$ cat src/rtl/instr_decoder.sv
// instr_decoder: multi-cycle instruction decoder front end.
//   Accepts one 16-bit instruction in IDLE and walks
//   DECODE -> READ -> EXEC -> WB -> IDLE, one state per cycle.
//   It produces register-bank addresses, the ALU op/immediate and a one-cycle
//   write strobe carrying the registered ALU result.
// Optional feature macro: ILLEGAL_TRAP_EN
//   defined   : codop 11-15 set a sticky `illegal` flag (cleared only by rst).
//   undefined : codop 11-15 behave as NOPs and `illegal` is tied low.
// In both builds codop 11-15 never write and never disturb the decoded outputs.
module instr_decoder (
  input  logic        clk,
  input  logic        rst,
  input  logic [15:0] instr,
  input  logic        instr_valid,
  output logic        instr_ready,
  input  logic [15:0] alu_result,
  output logic [4:0]  reg_a_addr,
  output logic [4:0]  reg_b_addr,
  output logic [4:0]  reg_c_addr,
  output logic [4:0]  codop,
  output logic [15:0] imm,
  output logic        wr_en,
  output logic [15:0] wr_data,
  output logic        busy,
  output logic        illegal
);

  typedef enum logic [2:0] {
    IDLE   = 3'd0,
    DECODE = 3'd1,
    READ   = 3'd2,
    EXEC   = 3'd3,
    WB     = 3'd4
  } state_t;

  state_t      state, state_nxt;
  logic [15:0] instr_q;
  logic [3:0]  op_q;
  logic        accept;
  logic        op_reg_form;
  logic        op_imm_form;
  logic        op_bad;

  // The opcode comes from the latched copy, so input changes after the
  // accept edge cannot reach the instruction in flight.
  assign op_q        = instr_q[15:12];
  assign op_reg_form = (op_q <= 4'd5);
  assign op_imm_form = (op_q >= 4'd6) && (op_q <= 4'd10);
  assign op_bad      = (op_q >= 4'd11);
  assign accept      = instr_valid && (state == IDLE);

  // State register; reset aborts whatever is in flight, including WB.
  always_ff @(posedge clk or posedge rst) begin
    if (rst) state <= IDLE;
    else     state <= state_nxt;
  end

  // Next-state logic: only IDLE waits, every other state lasts one cycle.
  always_comb begin
    state_nxt = state;
    unique case (state)
      IDLE:    if (instr_valid) state_nxt = DECODE;
      DECODE:  state_nxt = READ;
      READ:    state_nxt = EXEC;
      EXEC:    state_nxt = WB;
      WB:      state_nxt = IDLE;
      default: state_nxt = IDLE;
    endcase
  end

  // Output logic decoded straight from the state register, so rst clears
  // the handshake and the strobe in the same instant it forces IDLE.
  always_comb begin
    instr_ready = (state == IDLE);
    busy        = (state != IDLE);
    wr_en       = (state == WB) && !op_bad;
  end

  // Instruction latch: captured only on the accept edge.
  always_ff @(posedge clk or posedge rst) begin
    if (rst)         instr_q <= '0;
    else if (accept) instr_q <= instr;
  end

  // Decoded outputs, registered in DECODE and held until the next DECODE.
  // Bad opcodes leave the previous decode untouched.
  always_ff @(posedge clk or posedge rst) begin
    if (rst) begin
      codop      <= '0;
      reg_a_addr <= '0;
      reg_b_addr <= '0;
      reg_c_addr <= '0;
      imm        <= '0;
    end else if (state == DECODE) begin
      if (op_reg_form) begin
        codop      <= {1'b0, op_q};
        reg_c_addr <= {1'b0, instr_q[11:8]};
        reg_a_addr <= {1'b0, instr_q[7:4]};
        reg_b_addr <= {1'b0, instr_q[3:0]};
        imm        <= '0;
      end else if (op_imm_form) begin
        codop      <= {1'b0, op_q};
        reg_c_addr <= {1'b0, instr_q[11:8]};
        reg_a_addr <= '0;
        reg_b_addr <= {1'b0, instr_q[3:0]};
        imm        <= {12'd0, instr_q[7:4]};
      end
    end
  end

  // Write data: ALU output captured on the EXEC->WB edge.
  always_ff @(posedge clk or posedge rst) begin
    if (rst)                wr_data <= '0;
    else if (state == EXEC) wr_data <= alu_result;
  end

`ifdef ILLEGAL_TRAP_EN
  // Sticky trap flag: set when a bad opcode is decoded, cleared only by rst.
  always_ff @(posedge clk or posedge rst) begin
    if (rst)                           illegal <= 1'b0;
    else if (state == DECODE && op_bad) illegal <= 1'b1;
  end
`else
  assign illegal = 1'b0;
`endif

endmodule

$ cat config.mk
export PLATFORM = ihp-sg13g2
export DESIGN_NAME = instr_decoder
export DESIGN_NICKNAME = d
export VERILOG_FILES = /design/src/rtl/instr_decoder.sv
export SDC_FILE = /design/constraint.sdc
export NUM_CORES = 1
export LEC_CHECK = 0
export BUFFER_PORTS_ARGS = -buffer_cell sg13g2_buf_2
export CORE_MARGIN = 20
export CORE_UTILIZATION = 45
export CTS_CLUSTER_SIZE = 6
export DETAILED_ROUTE_END_ITERATION = 6
export GPL_TIMING_DRIVEN = 1
export PLACE_DENSITY = 0.79
export SKIP_CTS_REPAIR_TIMING = 1
export SLEW_MARGIN = 20
export SYNTH_ARGS = -nofsm -noshare
export SYNTH_HDL_FRONTEND = slang
export SYNTH_SLANG_ARGS = --single-unit
$ cat constraint.sdc
create_clock -name clk -period 1.4 [get_ports clk]
set_input_delay 0.21 -clock clk [delete_from_list [all_inputs] [get_ports clk]]
set_output_delay 0.21 -clock clk [all_outputs]
set_load 0.1 [all_outputs]
== Word-level counts from Yosys, hierarchy flattened ==
Cells that the tools add are included.

* Register bits after elaboration: 71
* Input bits: 35

* Reduce and logical (&&, ||, !) cells: 8
* $lt $le $gt $ge: 4
* Mux-type cells: 12
* Equal/unequal tests: 5

{| class="wikitable"
|+ Operators with widths
! kind !! number
|-
| 5-bit two-way mux || 8
|-
| 16-bit two-way mux || 2
|-
| 3-bit one-hot mux with 4 select lines || 1
|-
| 3-bit by 2-bit equality test with 1-bit output (second input constant) || 2
|-
| 4-bit by 3-bit >= comparator with 1-bit output (second input constant) || 1
|-
| 4-bit >= comparator (second input constant) || 1
|-
| 4-bit by 3-bit less-or-equal comparator with 1-bit output (second input constant) || 1
|-
| 4-bit less-or-equal comparator (second input constant) || 1
|-
| 3-bit by 1-bit equality test with 1-bit output (second input constant) || 1
|-
| 3-bit equality test (second input constant) || 1
|-
| 1-bit logical AND || 3
|-
| 3-bit zero test || 1
|-
| 3-bit two-way mux || 1
|-
| 3-bit nonzero test || 1
|-
| 2-bit != test (second input constant) || 1
|-
| 2-bit AND reduction || 1
|-
| 2-bit nonzero test || 1
|-
| 1-bit zero test || 1
|}

== Logic depth before layout (Yosys ltp) ==
Gate-level depths: netlist of run 1.

* Depth in word-level cells: 4
* Gate-level depth with buffers: 5

== Worst setup path after synthesis of run 1 ==
Ideal clock, no wire load.

* Kind: register to output
* Start: register instr_q[13]
* End: output port wr_en
* Setup slack: -0.399 ns
* Path buffers: 0
* Required time: 1.190 ns
* Stages on the path, launching flop included: 4
* Arrival: 1.589 ns
* Path through: dfrbpq_1 > a21oi_1 > nor2b_2 > nor4_1

* Longest elaborated chain between the ends: 3

{| class="wikitable"
|+ Ends and longest elaborated chain
! what !! RTL line !! source
|-
| start: declaration || 37 || <nowiki>logic [15:0] instr_q;</nowiki>
|-
| start signal: assignment || 82 || <nowiki>else if (accept) instr_q <= instr;</nowiki>
|-
| 4-bit >= comparator || 49 || <nowiki>assign op_bad = (op_q >= 4'd11);</nowiki>
|-
| 1-bit zero test || 76 || <nowiki>wr_en = (state == WB) && !op_bad;</nowiki>
|-
| 1-bit logical AND || 76 ||
|-
| end: declaration || 22 || <nowiki>output logic wr_en,</nowiki>
|}

No other way between the ends.

== Worst setup path in the final report of run 1 ==
Ends and elaborated chain as after synthesis.

==> flow_metrics.py, run 1 <==
metrics = {
    "run": {
        "drv_cap": 0,
    },
    "route": {
        "drc": 0,
        "wl_metal4_um": 12,
        "wl_per_cell_um": 27.6,
        "metal3WireLength_mm": 3.48,
        "vias_per_cell": 5.15,
        "drt-metal2-wl_mm": 3.92,
        "drt_wl_total_mm": 7.41,
        "ant_nets": 0,
        "drt_iter0_markers": 53,
        "first_pass_iters": 4,
        "num_vias": 1385,
    },
    "grt": {
        "first_global_vias": 1529,
        "antenna_found_initial": 0,
        "grt_max_degree": 9,
        "grt_pass1_wl_mm": 10.7,
        "grt_usage": 0.0559,
        "overflow": 0,
    },
    "setup_path": {
        "critPathSlowestCell": "buf_2",
        "worstPathArrival_ns": 0.99,
        "worstPathMaxFanout": 8,
        "critPathMaxStageDelay_ns": 0.25,
        "cp.buffers_inverters": 1,
        "startpoint_type": "register",
        "critPathCaptureType": "output pin",
        "required_ns": 1.19,
        "path_depth": 4,
        "r2r_cells": 4,
        "worstPathCellList": "a21oi_1 > nor2b_2 > nor4_2 > buf_2",
        "critical_path_class": "reg2out",
        "cpLargestDelayFamily": "buffers and inverters",
    },
    "timing": {
        "worst_pin_slew_ns": 0.232,
        "maxSlewViolCount": 0,
        "hold_viol_final": 0,
        "fanout_violations": 0,
        "fin_skew_ns": 0.00500,
        "post-route-period-util": 0.857,
        "finalSetupViolations": 0,
        "maxClockFrequency_mhz": 833,
        "period_needed_ns": 1.20,
        "worst_slack_ns": 0.200,
        "rsz0062_at_grt": "false",
        "relSlewSlack": 0.907,
        "tns_ns": 0,
    },
    "logic_synthesis": {
        "synth-compound-area-share": 0.0352,
        "yosysTopAreaCell": "dfrbpq_1",
        "muxShareOfSynthArea": 0.188,
        "yosys.area_share.simple": 0.0515,
        "synth_comb_area_leader": "multiplexers",
        "ys.flop_type": "dfrbpq_1",
        "yosysWarnings": 1,
        "syn_inst": 171,
        "synth_seq_cells": 55,
        "synth_top_area_frac": 0.654,
        "yosys-top-cells-area": "dfrbpq_1 (65%), mux2_1 (16%), buf_1 (3.0%)",
        "synth-xor-area-share": 0.00352,
        "synth.cell_area_um2": 4120,
        "avgSynthCellArea_um2": 24.1,
        "synthDistinctLibCells": 24,
        "synth-seq-area-share": 0.654,
    },
    "power": {
        "leakagePower_uw": 0.262,
        "peakVddDrop_uv": 20200,
        "powerDensity_nw_per_um2": 1480,
        "finalPower_uw": 7430,
    },
    "floorplanning": {
        "core_area_um2": 8670,
        "die_h_um": 136,
        "rows": 24,
        "start_util": 0.476,
        "io-pin-count": 91,
        "tapCellCount": 0,
        "dieArea_um2": 18400,
        "die_x_um": 136,
    },
    "worst_hold_path": {
        "worstHoldPathCells": 2,
        "hold_path_class": "in2reg",
    },
    "cells_and_area": {
        "syn_to_final_growth_pct": 21.9,
        "n_fill_cell": 441,
        "drive_gt1_frac": 0.387,
        "nets": 299,
        "antenna_cells": 0,
        "finalInstanceArea_um2": 5020,
    },
    "clock_tree": {
        "cts-root-buf": "buf_4",
        "cts.clk_slew.worst_paths_ns": 0.05,
        "clkLatencyLatePin_ns": 0.23,
        "clkSinkCount": 55,
        "cts_buffer_depth": 2,
        "cts_made_buffers": 9,
        "htree_levels": 3,
        "cts_tree": "built",
    },
    "placed_design": {
        "dp_slack_ns": 0.312,
        "placed_area_um2": 4840,
        "dp_hpwl_mm": 6.02,
        "gp_congestion": 0.531,
        "io_buffers": 73,
    },
    "run_status": {
        "status": "finished, final reports clean",
    },
}
==> sequential cells by signal, summed over array words and instances (netlist names) <==
name / flops
instr_q: 16
wr_data: 16
codop: 4
imm: 4
reg_a_addr: 4
reg_b_addr: 4
reg_c_addr: 4
state: 3
==> cell type report <==
| cell class | count | area (µm²) | area share |
|---|---|---|---|
| clock buffer | 15 | 174 | 0.0347 |
| clock inverter | 1 | 5.44 | 0.00108 |
| inverter | 14 | 78.0 | 0.0155 |
| multi-input combinational | 80 | 1160 | 0.230 |
| sequential | 55 | 2700 | 0.537 |
| tie | 17 | 123 | 0.0246 |
| timing repair buffer | 87 | 787 | 0.157 |
==> stage by stage <==
step | hold WS (ns) | util | std cells
floorplan | 0.264 | - | 187
global placement | 0.273 | 0.559 | 253
detailed placement | 0.277 | 0.559 | 253
CTS | 0.150 | 0.580 | 269
global route | 0.135 | 0.580 | 269
finish | 0.161 | 0.580 | 269
==> cells in the mapped netlist, types with 2 or more instances <==
cell / number
a21oi_1: 3
buf_1: 17
buf_4: 2
buf_8: 2
dfrbpq_1: 55
inv_1: 14
mux2_1: 36
mux2_2: 6
nand2_1: 2
nand2b_2: 2
nand3_1: 4
nor2_1: 3
nor3_1: 2
o21ai_1: 13
==> where the power goes <==
group / switching, µW / internal, µW
logic: 2390 / 949
registers: 294 / 3180
clock network: 324 / 287
total: 3010 / 4420
==> per-layer routing <==
metal,vias up,global-route usage,share of wire
Metal2,600,0.136,0.53
Metal3,4,0.0926,0.47
Metal4,0,0,0.0016
Metal5,-,0,0
Metal1,781,-,-
==> worst paths after layout <==
path                          startpoint            end  slack, ns
setup reg to reg                state[0]     wr_data[6]       0.31
hold reg to reg            reg_a_addr[0]  reg_a_addr[0]       0.30
min in group asynchronous            rst     wr_data[4]       0.32
max in group asynchronous            rst  reg_a_addr[3]       0.78
hold / removal             alu_result[0]     wr_data[0]       0.16
setup / recovery             instr_q[13]          wr_en       0.20
==> cells by family after synthesis <==
group,Yosys count
buf+inv,35
mux,42
simple gates,21
xor+xnor,1
flops,55
other cells,1
compound gates,16
==> cell usage in the layout (no fill, tap or decap), types with 2 or more instances in the layout <==
cell,n
buf_2,77
dfrbpq_1,52
mux2_1,36
tielo,17
buf_1,15
inv_1,14
o21ai_1,13
buf_4,9
mux2_2,6
nand3_1,4
nor2_1,3
a21oi_1,3
dfrbpq_2,3
nor3_1,2
nand2b_2,2
nand2_1,2
==> worst register-to-register path, stage by stage (launching register included) <==
cell	delay, ns
dfrbpq_2	0.23
nor2b_1	0.15
nand2_1	0.21
buf_1	0.22
mux2_1	0.17
Note: power is estimated with default switching activity, not from simulation.
==> run 2: changes to the inputs <==
--- a/config.mk
+++ b/config.mk
@@ -5,13 +5,14 @@
 export SDC_FILE = /design/constraint.sdc
 export NUM_CORES = 1
 export LEC_CHECK = 0
+export ABC_AREA = 1
 export BUFFER_PORTS_ARGS = -buffer_cell sg13g2_buf_2
 export CORE_MARGIN = 20
 export CORE_UTILIZATION = 45
 export CTS_CLUSTER_SIZE = 6
 export DETAILED_ROUTE_END_ITERATION = 6
 export GPL_TIMING_DRIVEN = 1
-export PLACE_DENSITY = 0.79
+export PLACE_DENSITY = 0.78
 export SKIP_CTS_REPAIR_TIMING = 1
 export SLEW_MARGIN = 20
 export SYNTH_ARGS = -nofsm -noshare
==> flow_metrics.py, run 2 <==
metrics = {
    "power": {
        "combPwrFrac": 0.449,
        "peakVddDrop_uv": 9890,
        "p_sw_uw": 3030,
        "seqPwrFrac": 0.474,
        "powerDensity_nw_per_um2": 1370,
        "p_int_uw": 4100,
        "leakagePower_uw": 0.281,
        "pwr-share-clk": 0.077,
        "swShare": 0.425,
    },
    "cells_and_area": {
        "antenna_cells": 0,
        "nets": 374,
        "syn_to_final_growth_pct": 19.7,
        "drive_gt1_frac": 0.275,
        "n_fill_cell": 509,
        "top_regs": "instr_q x16, wr_data x16",
        "mostFrequentLayoutCells": "buf_2 (76), nand2_1 (62), dfrbpq_1 (55)",
        "final_common_cell": "buf_2",
        "final_util": 0.561,
    },
    "grt": {
        "grt_max_degree": 9,
        "grt_pass1_wl_mm": 12.2,
        "overflow": 0,
        "antenna_found_initial": 0,
        "first_global_vias": 1874,
        "grt_usage": 0.0575,
    },
    "clock_tree": {
        "cts-root-buf": "buf_4",
        "cts_made_buffers": 9,
        "clkSinkCount": 55,
        "cts_tree": "built",
        "clkLatencyLatePin_ns": 0.23,
        "cts_buffer_depth": 2,
        "htree_levels": 3,
        "cts.clk_slew.worst_paths_ns": 0.05,
    },
    "timing": {
        "fanout_violations": 0,
        "relSlewSlack": 0.904,
        "post-route-period-util": 0.916,
        "hold_viol_final": 0,
        "period_needed_ns": 1.28,
        "rsz0062_at_grt": "false",
        "finalSetupViolations": 0,
        "maxSlewViolCount": 0,
        "tns_ns": 0,
        "fin_skew_ns": 0.00354,
        "finalHoldWorstSlack_ns": 0.149,
        "worst_pin_slew_ns": 0.241,
        "maxClockFrequency_mhz": 780,
    },
    "setup_path": {
        "worstPathArrival_ns": 1.07,
        "reg2reg_slack_ns": 0.16,
        "critical_path_class": "reg2out",
        "worstPathMaxFanout": 8,
        "startpoint_type": "register",
        "critPathCaptureType": "output pin",
        "r2r_cells": 8,
        "required_ns": 1.19,
    },
    "floorplanning": {
        "io-pin-count": 91,
        "die_h_um": 138,
        "rows": 25,
        "tapCellCount": 0,
        "dieArea_um2": 19100,
        "core_area_um2": 9250,
        "start_util": 0.469,
        "die_x_um": 138,
    },
    "logic_synthesis": {
        "synth_seq_cells": 55,
        "synth.cell_area_um2": 4340,
        "synthDistinctLibCells": 18,
        "syn_inst": 244,
        "synth-seq-area-share": 0.621,
        "yosysWarnings": 1,
        "avgSynthCellArea_um2": 17.8,
        "synthTopCellsByCount": "nand2_1 (62), dfrbpq_1 (55), inv_1 (25)",
        "yosys-top-cells-area": "dfrbpq_1 (62%), nand2_1 (10%), mux2_1 (6.7%)",
        "ys.flop_type": "dfrbpq_1",
        "synth_top_area_frac": 0.621,
        "yosysTopAreaCell": "dfrbpq_1",
        "synth.most_common_cell": "nand2_1",
    },
    "route": {
        "drc": 0,
        "ant_nets": 0,
        "wl_per_cell_um": 23.4,
        "drt_iter0_markers": 62,
        "first_pass_iters": 4,
        "num_vias": 1755,
        "vias_per_cell": 5.19,
        "drt_wl_total_mm": 7.92,
    },
    "run_status": {
        "status": "finished, final reports clean",
    },
    "placed_design": {
        "dp_hpwl_mm": 6.55,
        "io_buffers": 73,
        "gp_congestion": 0.550,
    },
    "worst_hold_path": {
        "worstHoldPathCells": 3,
        "hold_path_class": "in2reg",
    },
    "run": {
        "drv_cap": 0,
    },
}
run 2: cell count changes after synthesis, moves of 2 or more:
| cell | delta |
|---|---|
| nor2_1 | +5 |
| mux2_2 | -6 |
| buf_1 | +2 |
| buf_8 | -2 |
| buf_4 | +3 |
| nand2_1 | +60 |
| inv_2 | +2 |
| nand3_1 | +18 |
| mux2_1 | -20 |
| buf_2 | +4 |
| inv_1 | +11 |
| o21ai_1 | +3 |
| nand2b_2 | -2 |
run 2: cell families after synthesis:
kind of cell           Yosys count  synth area share
AND/OR/NAND/NOR                 99             0.181
flip-flops                      55             0.621
buffers and inverters           55            0.0916
AO/OA/AOI/OAI                   18            0.0377
multiplexers                    16            0.0669
other                            1           0.00167
run 2: layer usage:
layer | up-vias | track usage | routed length [µm]
Metal2 | 781 | 0.147 | 4340
Metal1 | 969 | - | -
Metal4 | 0 | 0 | 37
Metal3 | 5 | 0.0904 | 3540
Metal5 | - | 0 | 0
run 2: cell type report:
type                       instances  area, µm²  share of cell area
clock inverter                     1       5.44             0.00105
timing repair buffer              96        842               0.162
multi-input combinational        133       1240               0.240
inverter                          27        151              0.0290
clock buffer                       9        131              0.0252
tie                               17        123              0.0238
sequential                        55       2690               0.519
run 2: final timing paths:
| kind | end | from |
|---|---|---|
| max reg2reg | imm[3] | instr_q[13] |
| min in group asynchronous | instr_q[4] | rst |
| max | wr_en | instr_q[13] |
| min | instr_q[3] | instr[3] |
| max in group asynchronous | wr_data[14] | rst |
| min reg2reg | instr_q[2] | instr_q[2] |
run 2: per-stage QoR:
stage	power (µW)	setup WS [ns]	instances	area [µm²]
detailed placement	6630	0.185	328	5050
CTS	7170	0.103	338	5190
global route	7430	0.00932	338	5190
global placement	6580	0.274	328	5050
floorplan	6010	0.0185	260	4460
finish	7130	0.118	338	5190
run 2: power groups by stage:
stage	Clock [µW]	Sequential, µW	Combinational (µW)
floorplan	0	4880	1140
global placement	0	3410	3170
detailed placement	0	3420	3210
CTS	560	3390	3220
global route	607	3440	3380
finish	548	3380	3200
run 2: worst max-delay path, stage by stage, from the launching register on:
cell and delay, ns:
dfrbpq_1 0.21, nand2_1 0.05, nand2_1 0.05, nand2_1 0.11, nand2_1 0.10, nor3_2 0.09
buf_2 0.23
==> run 3: changes to the inputs <==
--- a/config.mk
+++ b/config.mk
@@ -13,6 +13,7 @@
 export DETAILED_ROUTE_END_ITERATION = 6
 export GPL_TIMING_DRIVEN = 1
 export PLACE_DENSITY = 0.78
+export REMOVE_ABC_BUFFERS = 1
 export SKIP_CTS_REPAIR_TIMING = 1
 export SLEW_MARGIN = 20
 export SYNTH_ARGS = -nofsm -noshare
==> flow_metrics.py, run 3 (synthesis gave the netlist of run 2 again) <==
metrics = {
    "run_status": {
        "status": "finished, final reports clean",
    },
    "power": {
        "powerDensity_nw_per_um2": 1380,
        "leakagePower_uw": 0.280,
        "peakVddDrop_uv": 23500,
        "finalPower_uw": 7160,
    },
    "timing": {
        "fin_skew_ns": 0.00532,
        "finalSetupViolations": 0,
        "tns_ns": 0,
        "relSlewSlack": 0.910,
        "post-route-period-util": 0.911,
        "hold_viol_final": 0,
        "maxSlewViolCount": 0,
        "worst_pin_slew_ns": 0.225,
        "period_needed_ns": 1.28,
        "maxClockFrequency_mhz": 784,
        "rsz0062_at_grt": "false",
        "fanout_violations": 0,
    },
    "route": {
        "drc": 0,
        "drt_wl_total_mm": 8.30,
        "first_pass_iters": 4,
        "num_vias": 1763,
        "ant_nets": 0,
        "wl_per_cell_um": 24.4,
        "vias_per_cell": 5.19,
        "drt_iter0_markers": 41,
    },
    "cells_and_area": {
        "antenna_cells": 0,
        "ff_latch_area_um2": 2690,
        "n_fill_cell": 519,
        "drive_gt1_frac": 0.271,
        "syn_to_final_growth_pct": 19.7,
        "multi_input_area_um2": 1240,
        "nets": 376,
        "mostFrequentLayoutCells": "buf_2 (77), nand2_1 (62), dfrbpq_1 (55)",
        "final_common_cell": "buf_2",
        "top_regs": "instr_q x16, wr_data x16",
    },
    "clock_tree": {
        "clkSinkCount": 55,
        "clkLatencyLatePin_ns": 0.23,
        "cts-root-buf": "buf_4",
        "cts.clk_slew.worst_paths_ns": 0.05,
        "cts_tree": "built",
        "htree_levels": 3,
        "cts_made_buffers": 9,
        "cts_buffer_depth": 2,
    },
    "floorplanning": {
        "dieArea_um2": 19100,
        "io-pin-count": 91,
        "core_area_um2": 9250,
        "die_x_um": 138,
        "start_util": 0.469,
        "tapCellCount": 0,
        "rows": 25,
        "die_h_um": 138,
    },
    "grt": {
        "antenna_found_initial": 0,
        "grt_pass1_wl_mm": 12.7,
        "first_global_vias": 1877,
        "overflow": 0,
        "grt_usage": 0.0601,
        "grt_max_degree": 9,
    },
    "setup_path": {
        "startpoint_type": "register",
        "worstPathArrival_ns": 1.07,
        "required_ns": 1.19,
        "critical_path_class": "reg2out",
        "worstPathMaxFanout": 5,
        "critPathCaptureType": "output pin",
    },
    "placed_design": {
        "io_buffers": 73,
        "gp_congestion": 0.538,
        "dp_hpwl_mm": 6.86,
    },
    "run": {
        "drv_cap": 0,
    },
    "worst_hold_path": {
        "hold_path_class": "in2reg",
    },
}
[run 3: cell types whose count changed in the layout (fill, tap and decap cells not counted), sizes merged]
| cell | delta |
|---|---|
| buf | +2 |
[run 3: worst paths after layout]
path	from	cells after the start	to	slack [ns]
worst max-delay path	instr_q[13]	6	wr_en	0.12
max in group asynchronous	rst	4	instr_q[6]	0.72
worst min-delay path	instr[9]	3	instr_q[9]	0.15
worst min register to register	reg_c_addr[3]	2	reg_c_addr[3]	0.29
min in group asynchronous	rst	2	wr_data[15]	0.32
worst max register to register	state[0]	6	imm[1]	0.33
[run 3: where the power goes]
| group | internal, µW | total [µW] | switching, µW |
|---|---|---|---|
| Combinational | 751 | 3240 | 2490 |
| Sequential | 3120 | 3370 | 255 |
| Clock | 239 | 545 | 306 |
[run 3: layout make-up]
cell class / count / share of cell area
flip-flops and latches: 55 / 0.519
repair buffers: 98 / 0.164
multi-input cells: 133 / 0.238
inverters: 27 / 0.0290
tie cells: 17 / 0.0238
clock inverters: 1 / 0.00105
clock buffers: 9 / 0.0252
[run 3: layer usage]
metal | routed length, µm | GRT usage | vias to the layer above
Metal5 | 0 | 0 | -
Metal4 | 103 | 0 | 0
Metal3 | 3140 | 0.0799 | 17
Metal2 | 5050 | 0.172 | 771
Metal1 | - | - | 975
[run 3: per-stage QoR]
| stage | hold WS (ns) | setup slack (ns) | std cells | instance area [µm²] | utilization |
|---|---|---|---|---|---|
| 6_report | 0.151 | 0.125 | 340 | 5190 | 0.561 |
| 3_3_place_gp | 0.278 | 0.385 | 330 | 5060 | 0.546 |
| 4_1_cts | 0.141 | 0.122 | 340 | 5190 | 0.561 |
| 2_1_floorplan | 0.268 | -0.323 | 232 | 4210 | - |
| 3_5_place_dp | 0.278 | 0.358 | 330 | 5060 | 0.546 |
| 5_1_grt | 0.139 | 0.0221 | 340 | 5190 | 0.561 |
[run 3: critical path: stages (launching register included)]
cell,delay [ns]
dfrbpq_1,0.21
nand2_1,0.05
nand2_1,0.05
nand2_1,0.09
nand2_1,0.08
nor3_1,0.11
buf_2,0.25
